`config.mk`:
```
export PLATFORM = asap7
export DESIGN_NAME = dmi_arbiter
export DESIGN_NICKNAME = d
export VERILOG_FILES = /design/src/rtl/dmi_arbiter.sv
export SDC_FILE = /design/constraint.sdc
export NUM_CORES = 1
export LEC_CHECK = 0
export BUFFER_PORTS_ARGS = -buffer_cell BUFx2_ASAP7_75t_R
export CELL_PAD_IN_SITES_DETAIL_PLACEMENT = 1
export CELL_PAD_IN_SITES_GLOBAL_PLACEMENT = 1
export CORE_MARGIN = 3
export CORE_UTILIZATION = 40
export CORNER = BC
export CTS_CLUSTER_SIZE = 8
export DETAILED_ROUTE_END_ITERATION = 10
export PLACE_DENSITY_LB_ADDON = 0.25
export SLEW_MARGIN = 20
export SYNTH_ARGS = -nofsm -noshare
export SYNTH_HDL_FRONTEND = slang
export SYNTH_SLANG_ARGS = --single-unit
```
`constraint.sdc`:
```
# times in ps, capacitances in fF
create_clock -name clk -period 440 [get_ports clk]
set_clock_uncertainty 5 [all_clocks]
set_input_delay 88 -clock clk [delete_from_list [all_inputs] [get_ports clk]]
set_output_delay 88 -clock clk [all_outputs]
set_load 3 [all_outputs]
```
`src/rtl/dmi_arbiter.sv`:
```
// dmi_arbiter: shares one DMI target between two requesters with one transaction in flight.
// Optional REQ watchdog (TIMEOUT_CYCLES, timeout_err_o) is enabled by defining DMI_ARB_TIMEOUT_EN.
module dmi_arbiter #(
   parameter bit          RR_EN  = 1'b1,
   parameter int unsigned ADDR_W = 7,
   parameter int unsigned DATA_W = 32
`ifdef DMI_ARB_TIMEOUT_EN
   ,
   parameter int unsigned TIMEOUT_CYCLES = 1024
`endif
) (
   input  logic              clk,
   input  logic              rst_n,
   input  logic              m0_valid_i,
   input  logic              m0_write_en_i,
   input  logic [ADDR_W-1:0] m0_addr_i,
   input  logic [DATA_W-1:0] m0_wdata_i,
   output logic              m0_ready_o,
   output logic [DATA_W-1:0] m0_rdata_o,
   input  logic              m1_valid_i,
   input  logic              m1_write_en_i,
   input  logic [ADDR_W-1:0] m1_addr_i,
   input  logic [DATA_W-1:0] m1_wdata_i,
   output logic              m1_ready_o,
   output logic [DATA_W-1:0] m1_rdata_o,
   output logic              s_valid_o,
   output logic              s_write_en_o,
   output logic [ADDR_W-1:0] s_addr_o,
   output logic [DATA_W-1:0] s_wdata_o,
   input  logic              s_ready_i,
   input  logic [DATA_W-1:0] s_rdata_i,
   output logic              busy_o,
   output logic              timeout_err_o
);

   typedef enum logic [1:0] {ST_IDLE = 2'd0, ST_REQ = 2'd1, ST_RESP = 2'd2} state_e;

   state_e            state_q, state_d;
   logic              gnt_q, gnt_d, rr_ptr_q, rr_ptr_d;
   logic              s_valid_q, s_valid_d, s_we_q, s_we_d;
   logic [ADDR_W-1:0] s_addr_q, s_addr_d;
   logic [DATA_W-1:0] s_wdata_q, s_wdata_d;
   logic              m0_ready_q, m0_ready_d, m1_ready_q, m1_ready_d;
   logic [DATA_W-1:0] m0_rdata_q, m0_rdata_d, m1_rdata_q, m1_rdata_d;
   logic              busy_q, busy_d;
   logic              any_valid, pick, timeout_hit;
   logic [DATA_W-1:0] rsp_data;

   assign any_valid = m0_valid_i | m1_valid_i;

`ifdef DMI_ARB_TIMEOUT_EN
   localparam int unsigned CNT_W = 32;
   logic [CNT_W-1:0] cnt_q, cnt_d;
   logic             err_q, err_d;
   // The limit is hit in the REQ cycle that would be the TIMEOUT_CYCLES-th one.
   assign timeout_hit   = (state_q == ST_REQ) && (cnt_q == CNT_W'(TIMEOUT_CYCLES - 1));
   assign timeout_err_o = err_q;
`else
   assign timeout_hit   = 1'b0;
   assign timeout_err_o = 1'b0;
`endif

   // Winner when more than one requester is pending.
   always_comb begin
      pick = 1'b0;
      if (RR_EN) pick = (m0_valid_i && m1_valid_i) ? rr_ptr_q : m1_valid_i;
      else       pick = !m0_valid_i;
   end

   // Writes return zero; a watchdog expiry returns a poison pattern unless the target answered.
   always_comb begin
      rsp_data = s_we_q ? '0 : s_rdata_i;
      if (!s_ready_i && timeout_hit) rsp_data = DATA_W'(32'hDEAD_BEEF);
   end

   always_ff @(posedge clk or negedge rst_n) begin
      if (!rst_n) state_q <= ST_IDLE;
      else        state_q <= state_d;
   end

   always_comb begin
      state_d = state_q;
      case (state_q)
         ST_IDLE: if (any_valid) state_d = ST_REQ;
         ST_REQ:  if (s_ready_i || timeout_hit) state_d = ST_RESP;
         ST_RESP: state_d = ST_IDLE;
         default: state_d = ST_IDLE;
      endcase
   end

   always_comb begin
      gnt_d      = gnt_q;
      rr_ptr_d   = rr_ptr_q;
      s_valid_d  = s_valid_q;
      s_we_d     = s_we_q;
      s_addr_d   = s_addr_q;
      s_wdata_d  = s_wdata_q;
      m0_ready_d = 1'b0;
      m1_ready_d = 1'b0;
      m0_rdata_d = m0_rdata_q;
      m1_rdata_d = m1_rdata_q;
      busy_d     = (state_d != ST_IDLE);
`ifdef DMI_ARB_TIMEOUT_EN
      cnt_d      = cnt_q;
      err_d      = err_q;
`endif
      case (state_q)
         ST_IDLE: begin
            if (any_valid) begin
               gnt_d     = pick;
               s_valid_d = 1'b1;
               s_we_d    = pick ? m1_write_en_i : m0_write_en_i;
               s_addr_d  = pick ? m1_addr_i     : m0_addr_i;
               s_wdata_d = pick ? m1_wdata_i    : m0_wdata_i;
`ifdef DMI_ARB_TIMEOUT_EN
               cnt_d     = '0;
`endif
            end
         end
         ST_REQ: begin
`ifdef DMI_ARB_TIMEOUT_EN
            cnt_d = cnt_q + CNT_W'(1);
            if (timeout_hit && !s_ready_i) err_d = 1'b1;
`endif
            // Response registers load here so ready/rdata are visible during RESP.
            if (s_ready_i || timeout_hit) begin
               s_valid_d = 1'b0;
               if (gnt_q) begin
                  m1_ready_d = 1'b1;
                  m1_rdata_d = rsp_data;
               end else begin
                  m0_ready_d = 1'b1;
                  m0_rdata_d = rsp_data;
               end
            end
         end
         ST_RESP: rr_ptr_d = ~gnt_q;
         default: ;
      endcase
   end

   always_ff @(posedge clk or negedge rst_n) begin
      if (!rst_n) begin
         gnt_q      <= 1'b0;
         rr_ptr_q   <= 1'b0;
         s_valid_q  <= 1'b0;
         s_we_q     <= 1'b0;
         s_addr_q   <= '0;
         s_wdata_q  <= '0;
         m0_ready_q <= 1'b0;
         m1_ready_q <= 1'b0;
         m0_rdata_q <= '0;
         m1_rdata_q <= '0;
         busy_q     <= 1'b0;
`ifdef DMI_ARB_TIMEOUT_EN
         cnt_q      <= '0;
         err_q      <= 1'b0;
`endif
      end else begin
         gnt_q      <= gnt_d;
         rr_ptr_q   <= rr_ptr_d;
         s_valid_q  <= s_valid_d;
         s_we_q     <= s_we_d;
         s_addr_q   <= s_addr_d;
         s_wdata_q  <= s_wdata_d;
         m0_ready_q <= m0_ready_d;
         m1_ready_q <= m1_ready_d;
         m0_rdata_q <= m0_rdata_d;
         m1_rdata_q <= m1_rdata_d;
         busy_q     <= busy_d;
`ifdef DMI_ARB_TIMEOUT_EN
         cnt_q      <= cnt_d;
         err_q      <= err_d;
`endif
      end
   end

   assign s_valid_o    = s_valid_q;
   assign s_write_en_o = s_we_q;
   assign s_addr_o     = s_addr_q;
   assign s_wdata_o    = s_wdata_q;
   assign m0_ready_o   = m0_ready_q;
   assign m0_rdata_o   = m0_rdata_q;
   assign m1_ready_o   = m1_ready_q;
   assign m1_rdata_o   = m1_rdata_q;
   assign busy_o       = busy_q;

endmodule

```
After elaboration in Yosys (flattened, before gate mapping)
Cells that the tools add are included.
{ "op_classes": {"reduce_logical": 8, "eq_ne": 4, "muxes": 17, "bitwise": 2} }
{ "op_table": {"columns": ["operator", "count"], "rows": [
  ["32-bit 2-to-1 mux", 2],
  ["1-bit 2-to-1 mux", 10],
  ["3-bit AND reduction", 3],
  ["7-bit 2-to-1 mux", 1],
  ["2-bit 2-to-1 mux", 2],
  ["2-bit inequality test, second input constant", 2],
  ["2-bit case mux with 2 select lines", 1],
  ["2-bit nonzero test", 2],
  ["2-bit by 1-bit equality test with 1-bit output, second input constant", 1],
  ["2-bit equality test, second input constant", 1],
  ["2-bit logical NOT", 1],
  ["1-bit case mux with 2 select lines", 1],
  ["2-bit AND reduction", 1],
  ["1-bit logical AND", 1],
  ["1-bit NOT", 1],
  ["1-bit OR", 1]
]} }
{ "word_totals": {"input_bits": 117, "word_cells": 43, "register_bits": 112} }

Depth between registers and ports, before layout
Gate-level depths: netlist of run 1.
{ "logic_depth": {"word_depth": 4, "ltp_mapped": 5, "depth_no_buf": 3} }

Least setup slack after synthesis of run 1
No wires, ideal clock.
{ "synth_path": {"kind": "in2reg", "startpoint": "input m1_valid_i", "endpoint": "register s_wdata_q[8] (netlist: s_wdata_o[8])", "t_arrival_ps": 176.9, "n_path_buf": 2, "setup_time_ps": 15.4, "stages": 5, "slack_ps": 242.7, "t_required_ps": 419.6, "path_cell_list": "BUFx3 -> OA211x2 -> BUFx6f -> OA21x2 -> AOI22x1"} }
{ "synth_between": {"elab_chain_len": 3, "elab_cells_between_ends": 5, "classes_between": "mux: 2; bitwise: 1; reduce/logical: 2"} }
{ "synth_lines": {"columns": ["element", "line_no", "rtl"], "rows": [
  ["start, declared", "20", "input logic m1_valid_i,"],
  ["1-bit logical AND", "66", "if (RR_EN) pick = (m0_valid_i && m1_valid_i) ? rr_ptr_q : m1_valid_i;"],
  ["1-bit 2-to-1 mux", "66", null],
  ["32-bit 2-to-1 mux", "114", "s_wdata_d = pick ? m1_wdata_i : m0_wdata_i;"],
  ["end signal, assigned", "165", "s_wdata_q <= s_wdata_d;"],
  ["end, declared", "42", "logic [DATA_W-1:0] s_wdata_q, s_wdata_d;"]
]} }
Several ways; a longest one is shown, not always the timed one.
A chain may end at the register's enable or synchronous reset.

Final worst setup path of run 1
{ "layout_path": {"startpoint": "input s_ready_i", "endpoint": "register m0_rdata_q[9] (netlist: m0_rdata_o[9])"} }
{ "layout_between": {"elab_chain_len": 1} }
{ "layout_lines": {"columns": ["element", "line_no", "rtl"], "rows": [
  ["start, declared", "30", "input logic s_ready_i,"],
  ["3-bit AND reduction (no source line)", null, null],
  ["end signal, assigned", "168", "m0_rdata_q <= m0_rdata_d;"],
  ["end, declared", "44", "logic [DATA_W-1:0] m0_rdata_q, m0_rdata_d, m1_rdata_q, m1_rdata_d;"]
]} }
Every way passes these cells.

==> results_tabular.tex, run 1 <==
\begin{tabular}{lr}
\hline
Metric & Value \\
\hline
\multicolumn{2}{l}{\textbf{STA}} \\
Number of setup violations in the final report & 0 \\
Maximum frequency from static timing analysis & 3590 MHz \\
Count of final hold-check violations & 0 \\
Final worst slack & around 160 ps \\
Final count of pins violating max slew & 0 \\
Worst slew pin tran & approximately 160 ps \\
Worst hold slack after final layout & $\sim$33 ps \\
RSZ-0062 raised after global routing & false \\
Remaining max-slew budget at the tightest pin & $\sim$49\% \\
Final total negative setup slack & 0 ps \\
Time the worst path needs with I/O delays and setup & between 200 and 300 ps \\
Final worst path period share & 63.2\% \\
\multicolumn{2}{l}{\textbf{Setup path}} \\
FF-to-FF setup slack & $\sim$170 ps \\
Path depth of the worst reg2reg path & 5 \\
Crit path to & m0\_rdata\_o[9] \\
Data required time of the critical path & between 400 and 500 ps \\
Worst Setup SP & s\_ready\_i \\
Worst setup path category & in2reg \\
Worst Path Buf+Inv & 3 \\
Data arrival, critical path & approximately 300 ps \\
Family with the most delay on the worst path & buffers and inverters \\
Largest stage delay on the critical path & 52 ps \\
Setup crit start kind & input port \\
Highest-delay cell along the critical path & INVx2\_ASAP7\_75t\_R \\
Crit path depth & 5 \\
Reg-to-reg startpoint & state\_q[0] \\
Crit path cell chain & BUFx2 -> INVx2 -> OR4x1 -> BUFx3 -> AOI21x1 \\
Destination of the worst register-to-register timing path & m1\_rdata\_o[4] \\
Highest net fanout along the worst path & 35 \\
Endpoint type of the worst setup path & flop \\
\multicolumn{2}{l}{\textbf{Final layout}} \\
Net count, final & 1079 \\
Top library cells by usage in the layout, fill and taps aside & BUFx2\_ASAP7\_75t\_R (224), INVx1\_ASAP7\_75t\_R (152), DFFASRHQNx1\_ASAP7\_75t\_R (112), TIEHIx1\_ASAP7\_75t\_R (112), NAND2x1\_ASAP7\_75t\_R (74) \\
Share of layout cells above drive strength 1 & slightly above 30\% \\
Final core area utilization & between 50\% and 60\% \\
Number of diodes added for antenna fixing & 0 \\
Area added between synthesis and finish & 24.7\% \\
Most frequent standard cell in the layout excluding fill and tap cells & BUFx2\_ASAP7\_75t\_R \\
\multicolumn{2}{l}{\textbf{Logic synthesis}} \\
Register bit count reported by yosys & approximately 110 \\
Async set-reset flop share out of synthesis & 100\% \\
Number of warnings printed during yosys synthesis & 1 \\
Synthesized area & 91.1 um\^{}2 \\
Area contributors post-synth & DFFASRHQNx1\_ASAP7\_75t\_R (47\%), INVx1\_ASAP7\_75t\_R (7.3\%), NAND2x1\_ASAP7\_75t\_R (7.1\%) \\
Distinct cells, synth & 25 \\
Proportion of netlist area held by the largest area contributor & between 40\% and 50\% \\
Portion of the post-synthesis area used by sequential elements & 46.6\% \\
Area leader, netlist & DFFASRHQNx1\_ASAP7\_75t\_R \\
Average cell area after synthesis & roughly 0.14 um\^{}2 \\
Number of instances in the synthesized netlist & roughly 670 \\
Prevailing post-synth register cell & DFFASRHQNx1\_ASAP7\_75t\_R \\
\multicolumn{2}{l}{\textbf{Job}} \\
\# Max-Cap Violations & 0 \\
\multicolumn{2}{l}{\textbf{Route}} \\
Total via count after detailed routing & approximately 7000 \\
Drt drc & 0 \\
DR vias/cell & 6.61 \\
Total routed wire length on the M2 layer & 898 um \\
Detail-routed net length per standard cell & 2.58 um \\
Routed Antenna Nets & 0 \\
Number of DRC markers in iteration 0 & around 160 \\
M4 WL & about 500 um \\
Total M3 wirelength after detailed routing & approximately 1.2 mm \\
TritonRoute pass-1 iters & 4 \\
Total length of routed wires & between 2 and 3 mm \\
\multicolumn{2}{l}{\textbf{Clocking}} \\
Clk sinks & 112 \\
Clock-pin slew on the worst setup and hold paths & 26 ps \\
Clock tree from TritonCTS & done \\
Clock latency reported for the late side of the worst-skew pair & between 50 and 60 ps \\
Buffer levels on the longest clock path & 2 \\
Post-cts repair resize count & 0 \\
Setup Buffers After CTS & 0 \\
CTS HTree Levels & 3 \\
Buffer cell driving the clock tree root & BUFx4\_ASAP7\_75t\_R \\
Cts-stage hold buffer count & 0 \\
CTS Buf Count & 9 \\
\multicolumn{2}{l}{\textbf{Place}} \\
Total half-perimeter wirelength after legalization and detailed placement & between 2 and 2.5 mm \\
Final GP Congestion & between 0.5 and 0.6 \\
Buffers on Ports & 224 \\
Pre-CTS setup slack & between 100 and 150 ps \\
\multicolumn{2}{l}{\textbf{Floorplan}} \\
Area enclosed by the die boundary & around 440 um\^{}2 \\
Std cell rows & 55 \\
Count of boundary I/O pins & 226 \\
Core Region & 224 um\^{}2 \\
Die height & around 21 um \\
Die outline width & between 20 and 25 um \\
Effective utilization at floorplan & 40.7\% \\
\multicolumn{2}{l}{\textbf{Min path}} \\
Worst hold-check path type & reg2reg \\
Worst Min Path Start & m1\_rdata\_o[25] \\
\multicolumn{2}{l}{\textbf{Global routing}} \\
Pin count of the biggest net entering global routing & 65 \\
Via count of the first global-routing pass & between 6000 and 7000 \\
Congestion Overflow GR & 0 \\
Wire length of the first global-routing pass & $\sim$4 mm \\
GRT Util Overall & slightly above 7\% \\
\multicolumn{2}{l}{\textbf{Power and ir drop}} \\
Worst IR Drop VDD & just under 4000 uV \\
Power per cell area & 18400 mW/mm\^{}2 \\
Lkg Pwr & between 50 and 60 nW \\
\multicolumn{2}{l}{\textbf{Run status}} \\
Result of the run & finished clean \\
\hline
\end{tabular}
-- worst min-delay path by stage --
| stage | end | slack (ps) | cells past startpoint |
|---|---|---|---|
| detailed placement | m1_rdata_o[21] | 33 | 1 |
| global placement | m1_rdata_o[26] | 33 | 1 |
| finish | m1_rdata_o[25] | 33 | 1 |
| floorplan | m1_rdata_o[10] | 32 | 1 |
| global route | s_wdata_o[1] | 35 | 1 |
| CTS | m1_rdata_o[21] | 34 | 1 |
-- logic make-up after synthesis --
logic type	synth area share (%)
AOI/OAI and AO/OA	23.6
buffers and inverters	13.6
DFF	46.6
other	0.0960
and+or+nand+nor	16.2
-- registers in the layout, indices dropped and copies added (netlist names) --
name	flops
m0_rdata_o	32
m1_rdata_o	32
s_wdata_o	32
s_addr_o	7
state_q	2
busy_o	1
gnt_q	1
m0_ready_o	1
m1_ready_o	1
rr_ptr_q	1
s_valid_o	1
s_write_en_o	1
-- where the power goes --
part / internal [mW] / switching [mW]
registers: 0.664 / 0.165
clock network: 0.0784 / 0.145
logic: 0.420 / 0.619
-- stage by stage --
stage | power, mW | area (um^2) | std cells
2_1_floorplan | 1.58 | 96.0 | 779
6_report | 2.09 | 114 | 1077
4_1_cts | 2.12 | 114 | 1077
3_3_place_gp | 1.89 | 111 | 1061
5_1_grt | 2.18 | 114 | 1077
3_5_place_dp | 1.90 | 111 | 1061
-- synth_stat cells, drive strengths merged, types with 2 or more instances --
master       n
AOI22       40
INV        153
OR5         32
AND5        32
DFFASRHQN  112
OAI21       33
AND3         2
AO21        42
OA21        42
NAND2       74
AOI21       32
BUF         65
-- cell type report --
class	count	area, um^2
Tap cell	110	3.21
Inverter	153	6.71
Timing Repair Buffer	237	17.5
Clock buffer	10	1.15
Sequential cell	112	42.5
Clock inverter	6	1.30
Fill cell	1632	110
Multi-Input combinational cell	336	36.4
Tie cell	113	4.94
-- metal layers --
layer  up-vias  global-route usage, %  part of all wire, %
M7           -                      0                    0
M2        3849                   13.4                   32
M3         431                   12.9                   43
M1        2692                      -                    -
M5           2                   3.41                  7.1
M4         141                   6.53                   18
M6           2                      0                    0
Note: power is estimated with default switching activity, not from simulation.
==> inputs of run 2 (changes only) <==
--- a/config.mk
+++ b/config.mk
@@ -9,7 +9,7 @@
 export CELL_PAD_IN_SITES_DETAIL_PLACEMENT = 1
 export CELL_PAD_IN_SITES_GLOBAL_PLACEMENT = 1
 export CORE_MARGIN = 3
-export CORE_UTILIZATION = 40
+export CORE_UTILIZATION = 37
 export CORNER = BC
 export CTS_CLUSTER_SIZE = 8
 export DETAILED_ROUTE_END_ITERATION = 10
==> constraint.sdc (replaced) <==
# times in ps, capacitances in fF
create_clock -name clk -period 230 [get_ports clk]
set_clock_uncertainty 5 [all_clocks]
set_input_delay 46 -clock clk [delete_from_list [all_inputs] [get_ports clk]]
set_output_delay 46 -clock clk [all_outputs]
set_load 3 [all_outputs]
==> results_tabular.tex, run 2 (synthesis results as in run 1) <==
\begin{tabular}{lr}
\hline
Metric & Value \\
\hline
\multicolumn{2}{l}{\textbf{Run status}} \\
Result of the run & finished clean \\
\multicolumn{2}{l}{\textbf{Clocking}} \\
CTS HTree Levels & 3 (unchanged) \\
Buffer cell driving the clock tree root & BUFx4\_ASAP7\_75t\_R \\
Buffer levels on the longest clock path & 2 (unchanged) \\
Clock tree from TritonCTS & done \\
Setup Buffers After CTS & 0 (unchanged) \\
Clock latency reported for the late side of the worst-skew pair & 49 ps (-2 ps) \\
CTS Buf Count & 9 (unchanged) \\
Clock-pin slew on the worst setup and hold paths & 26 ps (about the same) \\
Post-cts repair resize count & 0 (unchanged) \\
Clk sinks & 112 (unchanged) \\
Cts-stage hold buffer count & 0 (unchanged) \\
\multicolumn{2}{l}{\textbf{Route}} \\
Number of DRC markers in iteration 0 & 139 (-15\%) \\
Total via count after detailed routing & 7202 (+1.2\%) \\
Detail-routed net length per standard cell & 2.57 um (-0.44\%) \\
DR vias/cell & 6.59 (-0.29\%) \\
Routed Antenna Nets & 0 (unchanged) \\
Drt drc & 0 (unchanged) \\
TritonRoute pass-1 iters & 4 (unchanged) \\
Total length of routed wires & 2.81 mm (+1.0\%) \\
\multicolumn{2}{l}{\textbf{Job}} \\
\# Max-Cap Violations & 0 (unchanged) \\
\multicolumn{2}{l}{\textbf{Setup path}} \\
Endpoint type of the worst setup path & flop \\
Highest net fanout along the worst path & 37 (+5.7\%) \\
Worst setup path category & reg2reg \\
FF-to-FF setup slack & 40 ps (-131 ps) \\
Path depth of the worst reg2reg path & 5 (unchanged) \\
Destination of the worst register-to-register timing path & m0\_rdata\_o[1] \\
Setup crit start kind & flop \\
Data required time of the critical path & 263 ps (-208 ps) \\
Reg-to-reg startpoint & state\_q[0] \\
Data arrival, critical path & 222 ps (-87 ps) \\
\multicolumn{2}{l}{\textbf{Final layout}} \\
Area added between synthesis and finish & 26.1\% \\
Seq. cell area & 42.5 um\^{}2 (unchanged) \\
Area of combinational cells with multiple inputs & 36.4 um\^{}2 (unchanged) \\
Share of layout cells above drive strength 1 & 31.9\% (+0.85 points) \\
Net count, final & 1091 (+1.1\%) \\
Most frequent standard cell in the layout excluding fill and tap cells & BUFx2\_ASAP7\_75t\_R \\
Number of diodes added for antenna fixing & 0 (unchanged) \\
Top library cells by usage in the layout, fill and taps aside & BUFx2\_ASAP7\_75t\_R (226), INVx1\_ASAP7\_75t\_R (152), DFFASRHQNx1\_ASAP7\_75t\_R (112), TIEHIx1\_ASAP7\_75t\_R (112), NAND2x1\_ASAP7\_75t\_R (74) \\
Count of fill cells added during filler insertion & 1714 (+5.0\%) \\
\multicolumn{2}{l}{\textbf{Min path}} \\
Endpoint with the worst hold slack & s\_wdata\_o[12] \\
Hold Path Stages & 4 (+3) \\
Worst Min Path Start & m0\_wdata\_i[12] \\
Worst hold-check path type & in2reg \\
\multicolumn{2}{l}{\textbf{Power and ir drop}} \\
Power per cell area & 35000 mW/mm\^{}2 (+90\%) \\
Worst IR Drop VDD & 9040 uV (+130\%) \\
Overall Power & 4.02 mW (+92\%) \\
Lkg Pwr & 51.8 nW (+3.1\%) \\
\multicolumn{2}{l}{\textbf{Floorplan}} \\
Die height & 21.7 um (+2.8\%) \\
Count of boundary I/O pins & 226 (unchanged) \\
Die outline width & 21.7 um (+2.8\%) \\
Effective utilization at floorplan & 37.8\% (-2.9 points) \\
Area enclosed by the die boundary & 471 um\^{}2 (+5.8\%) \\
Core Region & 241 um\^{}2 (+7.7\%) \\
Std cell rows & 57 (+3.6\%) \\
\multicolumn{2}{l}{\textbf{Place}} \\
Total half-perimeter wirelength after legalization and detailed placement & 2.21 mm (+3.2\%) \\
Final GP Congestion & 0.527 (-2.6\%) \\
Buffers on Ports & 224 (unchanged) \\
\multicolumn{2}{l}{\textbf{STA}} \\
RSZ-0062 raised after global routing & false \\
Remaining max-slew budget at the tightest pin & 57.4\% (+8.3 points) \\
Final worst path period share & roughly 82\% \\
Maximum frequency from static timing analysis & $\sim$5300 MHz \\
Worst slew pin tran & 136 ps (-26.7 ps) \\
Count of final hold-check violations & 0 (unchanged) \\
Final count of pins violating max slew & 0 (unchanged) \\
Final total negative setup slack & 0 ps (unchanged) \\
Number of setup violations in the final report & 0 (unchanged) \\
Time the worst path needs with I/O delays and setup & around 190 ps \\
\multicolumn{2}{l}{\textbf{Global routing}} \\
Via count of the first global-routing pass & 6837 (+1.7\%) \\
GRT Util Overall & 6.99\% (-0.28 points) \\
Congestion Overflow GR & 0 (unchanged) \\
Wire length of the first global-routing pass & 4.17 mm (+2.2\%) \\
Pin count of the biggest net entering global routing & 57 (-12\%) \\
\hline
\end{tabular}
[run 2: cell types whose count changed in the layout (fill, tap and decap cells not counted), sizes merged]
cell,previous run,this run
BUF,247,261
CKINVDC,3,1
[run 2: metal layers]
metal | routed length (um) | GRT usage (%)
M6 | 0 | 0
M4 | 521 | 6.52
M7 | 0 | 0
M3 | 1160 | 12.1
M2 | 928 | 13.0
M5 | 197 | 3.18
[run 2: cell type report]
cell class	instances	share of cell area [%]
Multi-Input combinational cell	336	31.6
Sequential cell	112	37.0
Tie cell	113	4.30
Inverter	153	5.84
Clock inverter	4	0.533
Clock buffer	12	1.22
Tap cell	114	2.89
Timing Repair Buffer	249	16.6
[run 2: per-stage QoR]
step                hold slack, ps  instances  instance area, um^2  util, %  setup slack [ps]
floorplan                     24.1        779                 96.0        -              71.3
detailed placement            33.1       1076                  113     46.8              42.6
global placement              32.7       1076                  113     46.8              45.9
CTS                           5.67       1092                  115     47.6              41.2
finish                        7.17       1093                  115     47.7              40.3
global route                  4.43       1093                  115     47.7              32.6
[run 2: how the worst max path moves through the flow]
stage	startpoint	endpoint	slack [ps]	cells past startpoint
5_1_grt	state_q[1]	m0_rdata_o[5]	33	5
4_1_cts	state_q[0]	s_addr_o[2]	41	4
6_report	state_q[0]	m0_rdata_o[1]	40	5
3_3_place_gp	m1_valid_i	s_wdata_o[14]	46	5
2_1_floorplan	state_q[0]	s_wdata_o[8]	71	5
3_5_place_dp	state_q[0]	m1_ready_o	43	4
[run 2: power breakdown]
part,switching [mW],internal (mW),total (mW)
sequential,0.307,1.27,1.58
combinational,1.20,0.819,2.01
clock,0.260,0.163,0.423
total,1.76,2.25,4.02
[run 2: critical path, cell delays in order, from the launching register on]
cell and delay [ps]:
DFFASRHQNx1_ASAP7_75t_R 45, BUFx3_ASAP7_75t_R 34, INVx1_ASAP7_75t_R 20, BUFx3_ASAP7_75t_R 28, AND5x1_ASAP7_75t_R 27, AOI21x1_ASAP7_75t_R 9
==> inputs of run 3 (changes only) <==
--- a/config.mk
+++ b/config.mk
@@ -9,7 +9,7 @@
 export CELL_PAD_IN_SITES_DETAIL_PLACEMENT = 1
 export CELL_PAD_IN_SITES_GLOBAL_PLACEMENT = 1
 export CORE_MARGIN = 3
-export CORE_UTILIZATION = 37
+export CORE_UTILIZATION = 40
 export CORNER = BC
 export CTS_CLUSTER_SIZE = 8
 export DETAILED_ROUTE_END_ITERATION = 10
==> constraint.sdc (replaced) <==
# times in ps, capacitances in fF
create_clock -name clk -period 180 [get_ports clk]
set_clock_uncertainty 5 [all_clocks]
set_input_delay 36 -clock clk [delete_from_list [all_inputs] [get_ports clk]]
set_output_delay 36 -clock clk [all_outputs]
set_load 3 [all_outputs]
==> results_tabular.tex, run 3 (synthesis results as in run 1) <==
\begin{tabular}{lr}
\hline
Metric & Value \\
\hline
\multicolumn{2}{l}{\textbf{Setup path}} \\
Path depth of the worst reg2reg path & 4 (-1) \\
Family with the most delay on the worst path & flip-flops \\
Endpoint type of the worst setup path & primary output \\
Highest-delay cell along the critical path & DFFASRHQNx1\_ASAP7\_75t\_R \\
Reg-to-reg startpoint & state\_q[0] \\
Worst Path Buf+Inv & 3 (unchanged) \\
Data arrival, critical path & 136 ps (-86 ps) \\
Highest net fanout along the worst path & 2 (-95\%) \\
Worst setup path category & reg2out \\
Setup crit start kind & flop \\
Largest stage delay on the critical path & 50 ps (+5 ps) \\
Data required time of the critical path & 139 ps (-124 ps) \\
FF-to-FF setup slack & 7 ps (-34 ps) \\
Most common cell type on the critical path & BUFx6f\_ASAP7\_75t\_R \\
Destination of the worst register-to-register timing path & s\_wdata\_o[26] \\
Crit path cell chain & BUFx6f -> INVx3 -> BUFx6f \\
\multicolumn{2}{l}{\textbf{Min path}} \\
Worst Min Path Start & s\_rdata\_i[26] \\
Endpoint with the worst hold slack & m1\_rdata\_o[26] \\
Worst hold-check path type & in2reg \\
Hold Path Stages & 4 (unchanged) \\
\multicolumn{2}{l}{\textbf{STA}} \\
Final count of pins violating max slew & 0 (unchanged) \\
Final worst path period share & a little over nine tenths \\
Count of final hold-check violations & 0 (unchanged) \\
Remaining max-slew budget at the tightest pin & 67.0\% (+9.6 points) \\
RSZ-0062 raised after global routing & true \\
Time the worst path needs with I/O delays and setup & between 150 and 200 ps \\
Maximum frequency from static timing analysis & about 5600 MHz \\
Number of setup violations in the final report & 0 (unchanged) \\
Final worst slack & 2.78 ps (-37.5 ps) \\
Worst slew pin tran & 106 ps (-30.8 ps) \\
\multicolumn{2}{l}{\textbf{Global routing}} \\
GRT Util Overall & 7.72\% (+0.73 points) \\
M3 usage in global routing & 13.9\% (+1.8 points) \\
Layer carrying the most global-route usage & M2 \\
Global Route M2 Usage & 14.8\% (+1.8 points) \\
Congestion Overflow GR & 0 (unchanged) \\
Via count of the first global-routing pass & 7364 (+7.7\%) \\
Wire length of the first global-routing pass & 4.39 mm (+5.2\%) \\
Pin count of the biggest net entering global routing & 63 (+11\%) \\
Global routing M4 resource utilization & 6.09\% (-0.43 points) \\
\multicolumn{2}{l}{\textbf{Place}} \\
Pre-CTS setup slack & 15.7 ps (-26.9 ps) \\
Final GP Congestion & 0.533 (+1.1\%) \\
Buffers on Ports & 224 (unchanged) \\
Area after DPL & 114 um\^{}2 (+1.4\%) \\
Total half-perimeter wirelength after legalization and detailed placement & 2.26 mm (+2.2\%) \\
\multicolumn{2}{l}{\textbf{Final layout}} \\
Net count, final & 1163 (+6.6\%) \\
Final core area utilization & 54.5\% (+6.8 points) \\
Seq. cell area & 42.5 um\^{}2 (unchanged) \\
Share of layout cells above drive strength 1 & 36.6\% (+4.8 points) \\
Post-route standard cell area excluding fillers & 122 um\^{}2 (+6.1\%) \\
Most frequent standard cell in the layout excluding fill and tap cells & BUFx2\_ASAP7\_75t\_R \\
Area added between synthesis and finish & 33.7\% \\
Top library cells by usage in the layout, fill and taps aside & BUFx2\_ASAP7\_75t\_R (274), INVx1\_ASAP7\_75t\_R (151), DFFASRHQNx1\_ASAP7\_75t\_R (112), TIEHIx1\_ASAP7\_75t\_R (112), NAND2x1\_ASAP7\_75t\_R (74) \\
Area of combinational cells with multiple inputs & 36.4 um\^{}2 (unchanged) \\
Count of fill cells added during filler insertion & 1678 (-2.1\%) \\
Number of diodes added for antenna fixing & 0 (unchanged) \\
\multicolumn{2}{l}{\textbf{Route}} \\
Number of DRC markers in iteration 0 & 124 (-11\%) \\
Drt drc & 0 (unchanged) \\
Detail-routed net length per standard cell & 2.57 um (-0.27\%) \\
DR vias/cell & 6.63 (+0.57\%) \\
TritonRoute pass-1 iters & 4 (unchanged) \\
Total length of routed wires & 2.98 mm (+5.9\%) \\
Total via count after detailed routing & 7694 (+6.8\%) \\
Routed Antenna Nets & 0 (unchanged) \\
\multicolumn{2}{l}{\textbf{Job}} \\
\# Max-Cap Violations & 0 (unchanged) \\
\multicolumn{2}{l}{\textbf{Floorplan}} \\
Effective utilization at floorplan & 40.7\% (+2.9 points) \\
Area enclosed by the die boundary & 445 um\^{}2 (-5.5\%) \\
Count of boundary I/O pins & 226 (unchanged) \\
Die height & 21.1 um (-2.8\%) \\
Core Region & 224 um\^{}2 (-7.2\%) \\
Std cell rows & 55 (-3.5\%) \\
Die outline width & 21.1 um (-2.8\%) \\
\multicolumn{2}{l}{\textbf{Clocking}} \\
CTS Buf Count & 9 (unchanged) \\
Buffer cell driving the clock tree root & BUFx4\_ASAP7\_75t\_R \\
Buffer levels on the longest clock path & 2 (unchanged) \\
Clk sinks & 112 (unchanged) \\
Clock-pin slew on the worst setup and hold paths & 32 ps (+6 ps) \\
Clock latency reported for the late side of the worst-skew pair & 51 ps (+2 ps) \\
CTS HTree Levels & 3 (unchanged) \\
Clock tree from TritonCTS & done \\
\multicolumn{2}{l}{\textbf{Run status}} \\
Result of the run & finished clean \\
\multicolumn{2}{l}{\textbf{Power and ir drop}} \\
Overall Power & 5.34 mW (+33\%) \\
Power per cell area & 43800 mW/mm\^{}2 (+25\%) \\
Lkg Pwr & 57.1 nW (+10\%) \\
Worst IR Drop VDD & 10300 uV (+14\%) \\
\hline
\end{tabular}
[run 3: changes by cell type in the layout (fill, tap and decap cells not counted), sizes merged]
cell	previous run	this run
CKINVDC	1	2
BUF	261	332
[run 3: per-stage QoR]
step                setup TNS [ps]  hold WS, ps  instances
floorplan                        0         14.1        779
global placement                 0         32.7       1083
detailed placement               0         33.1       1083
CTS                         -0.161       0.0589       1148
global route                 -12.0        0.100       1161
finish                           0         1.90       1161
[run 3: power by group]
group	leakage [nW]	internal, mW	switching (mW)
clock network	1.52	0.211	0.349
logic	42.5	1.18	1.58
registers	13.1	1.62	0.396
[run 3: area by class of cell]
class,count,area share [%]
Sequential cell,112,34.8
Timing Repair Buffer,321,21.2
Clock inverter,5,0.801
Inverter,153,5.53
Tap cell,110,2.63
Tie cell,113,4.06
Multi-Input combinational cell,336,29.8
Clock buffer,11,1.09
[run 3: how the worst max path moves through the flow]
stage / start / to / slack, ps / cells past startpoint
after CTS: s_write_en_o / s_write_en_o / -0.2 / 3
after floorplan: state_q[0] / s_wdata_o[8] / 21 / 5
after detailed placement: state_q[0] / s_addr_o[3] / 16 / 4
final: s_write_en_o / s_write_en_o / 3 / 3
after global placement: state_q[0] / s_wdata_o[31] / 19 / 4
after global routing: s_write_en_o / s_write_en_o / -4 / 3
[run 3: worst register-to-register path, stage delays in order (launching register included)]
cell and delay [ps]:
DFFASRHQNx1_ASAP7_75t_R 55, OA211x2_ASAP7_75t_R 42, BUFx4_ASAP7_75t_R 31, OA21x2_ASAP7_75t_R 18, AOI22x1_ASAP7_75t_R 10
[run 3: repair_timing]
item | CTS | global route
hold buffers | 47 | 10
setup buffers | 2 | 2
resized for setup | 7 | 9
gates cloned | 0 | 1
setup endpoints to repair | 1 | 9
endpoints found under the hold margin | 56 | 11
pin swaps | 0 | 3
[run 3: routing by layer]
layer  vias to the layer above  wire [um]
M1                        2860          -
M2                        4195        981
M3                         501       1320
M4                         138        484
M5                           0        193
M6                           0          0
M7                           -          0
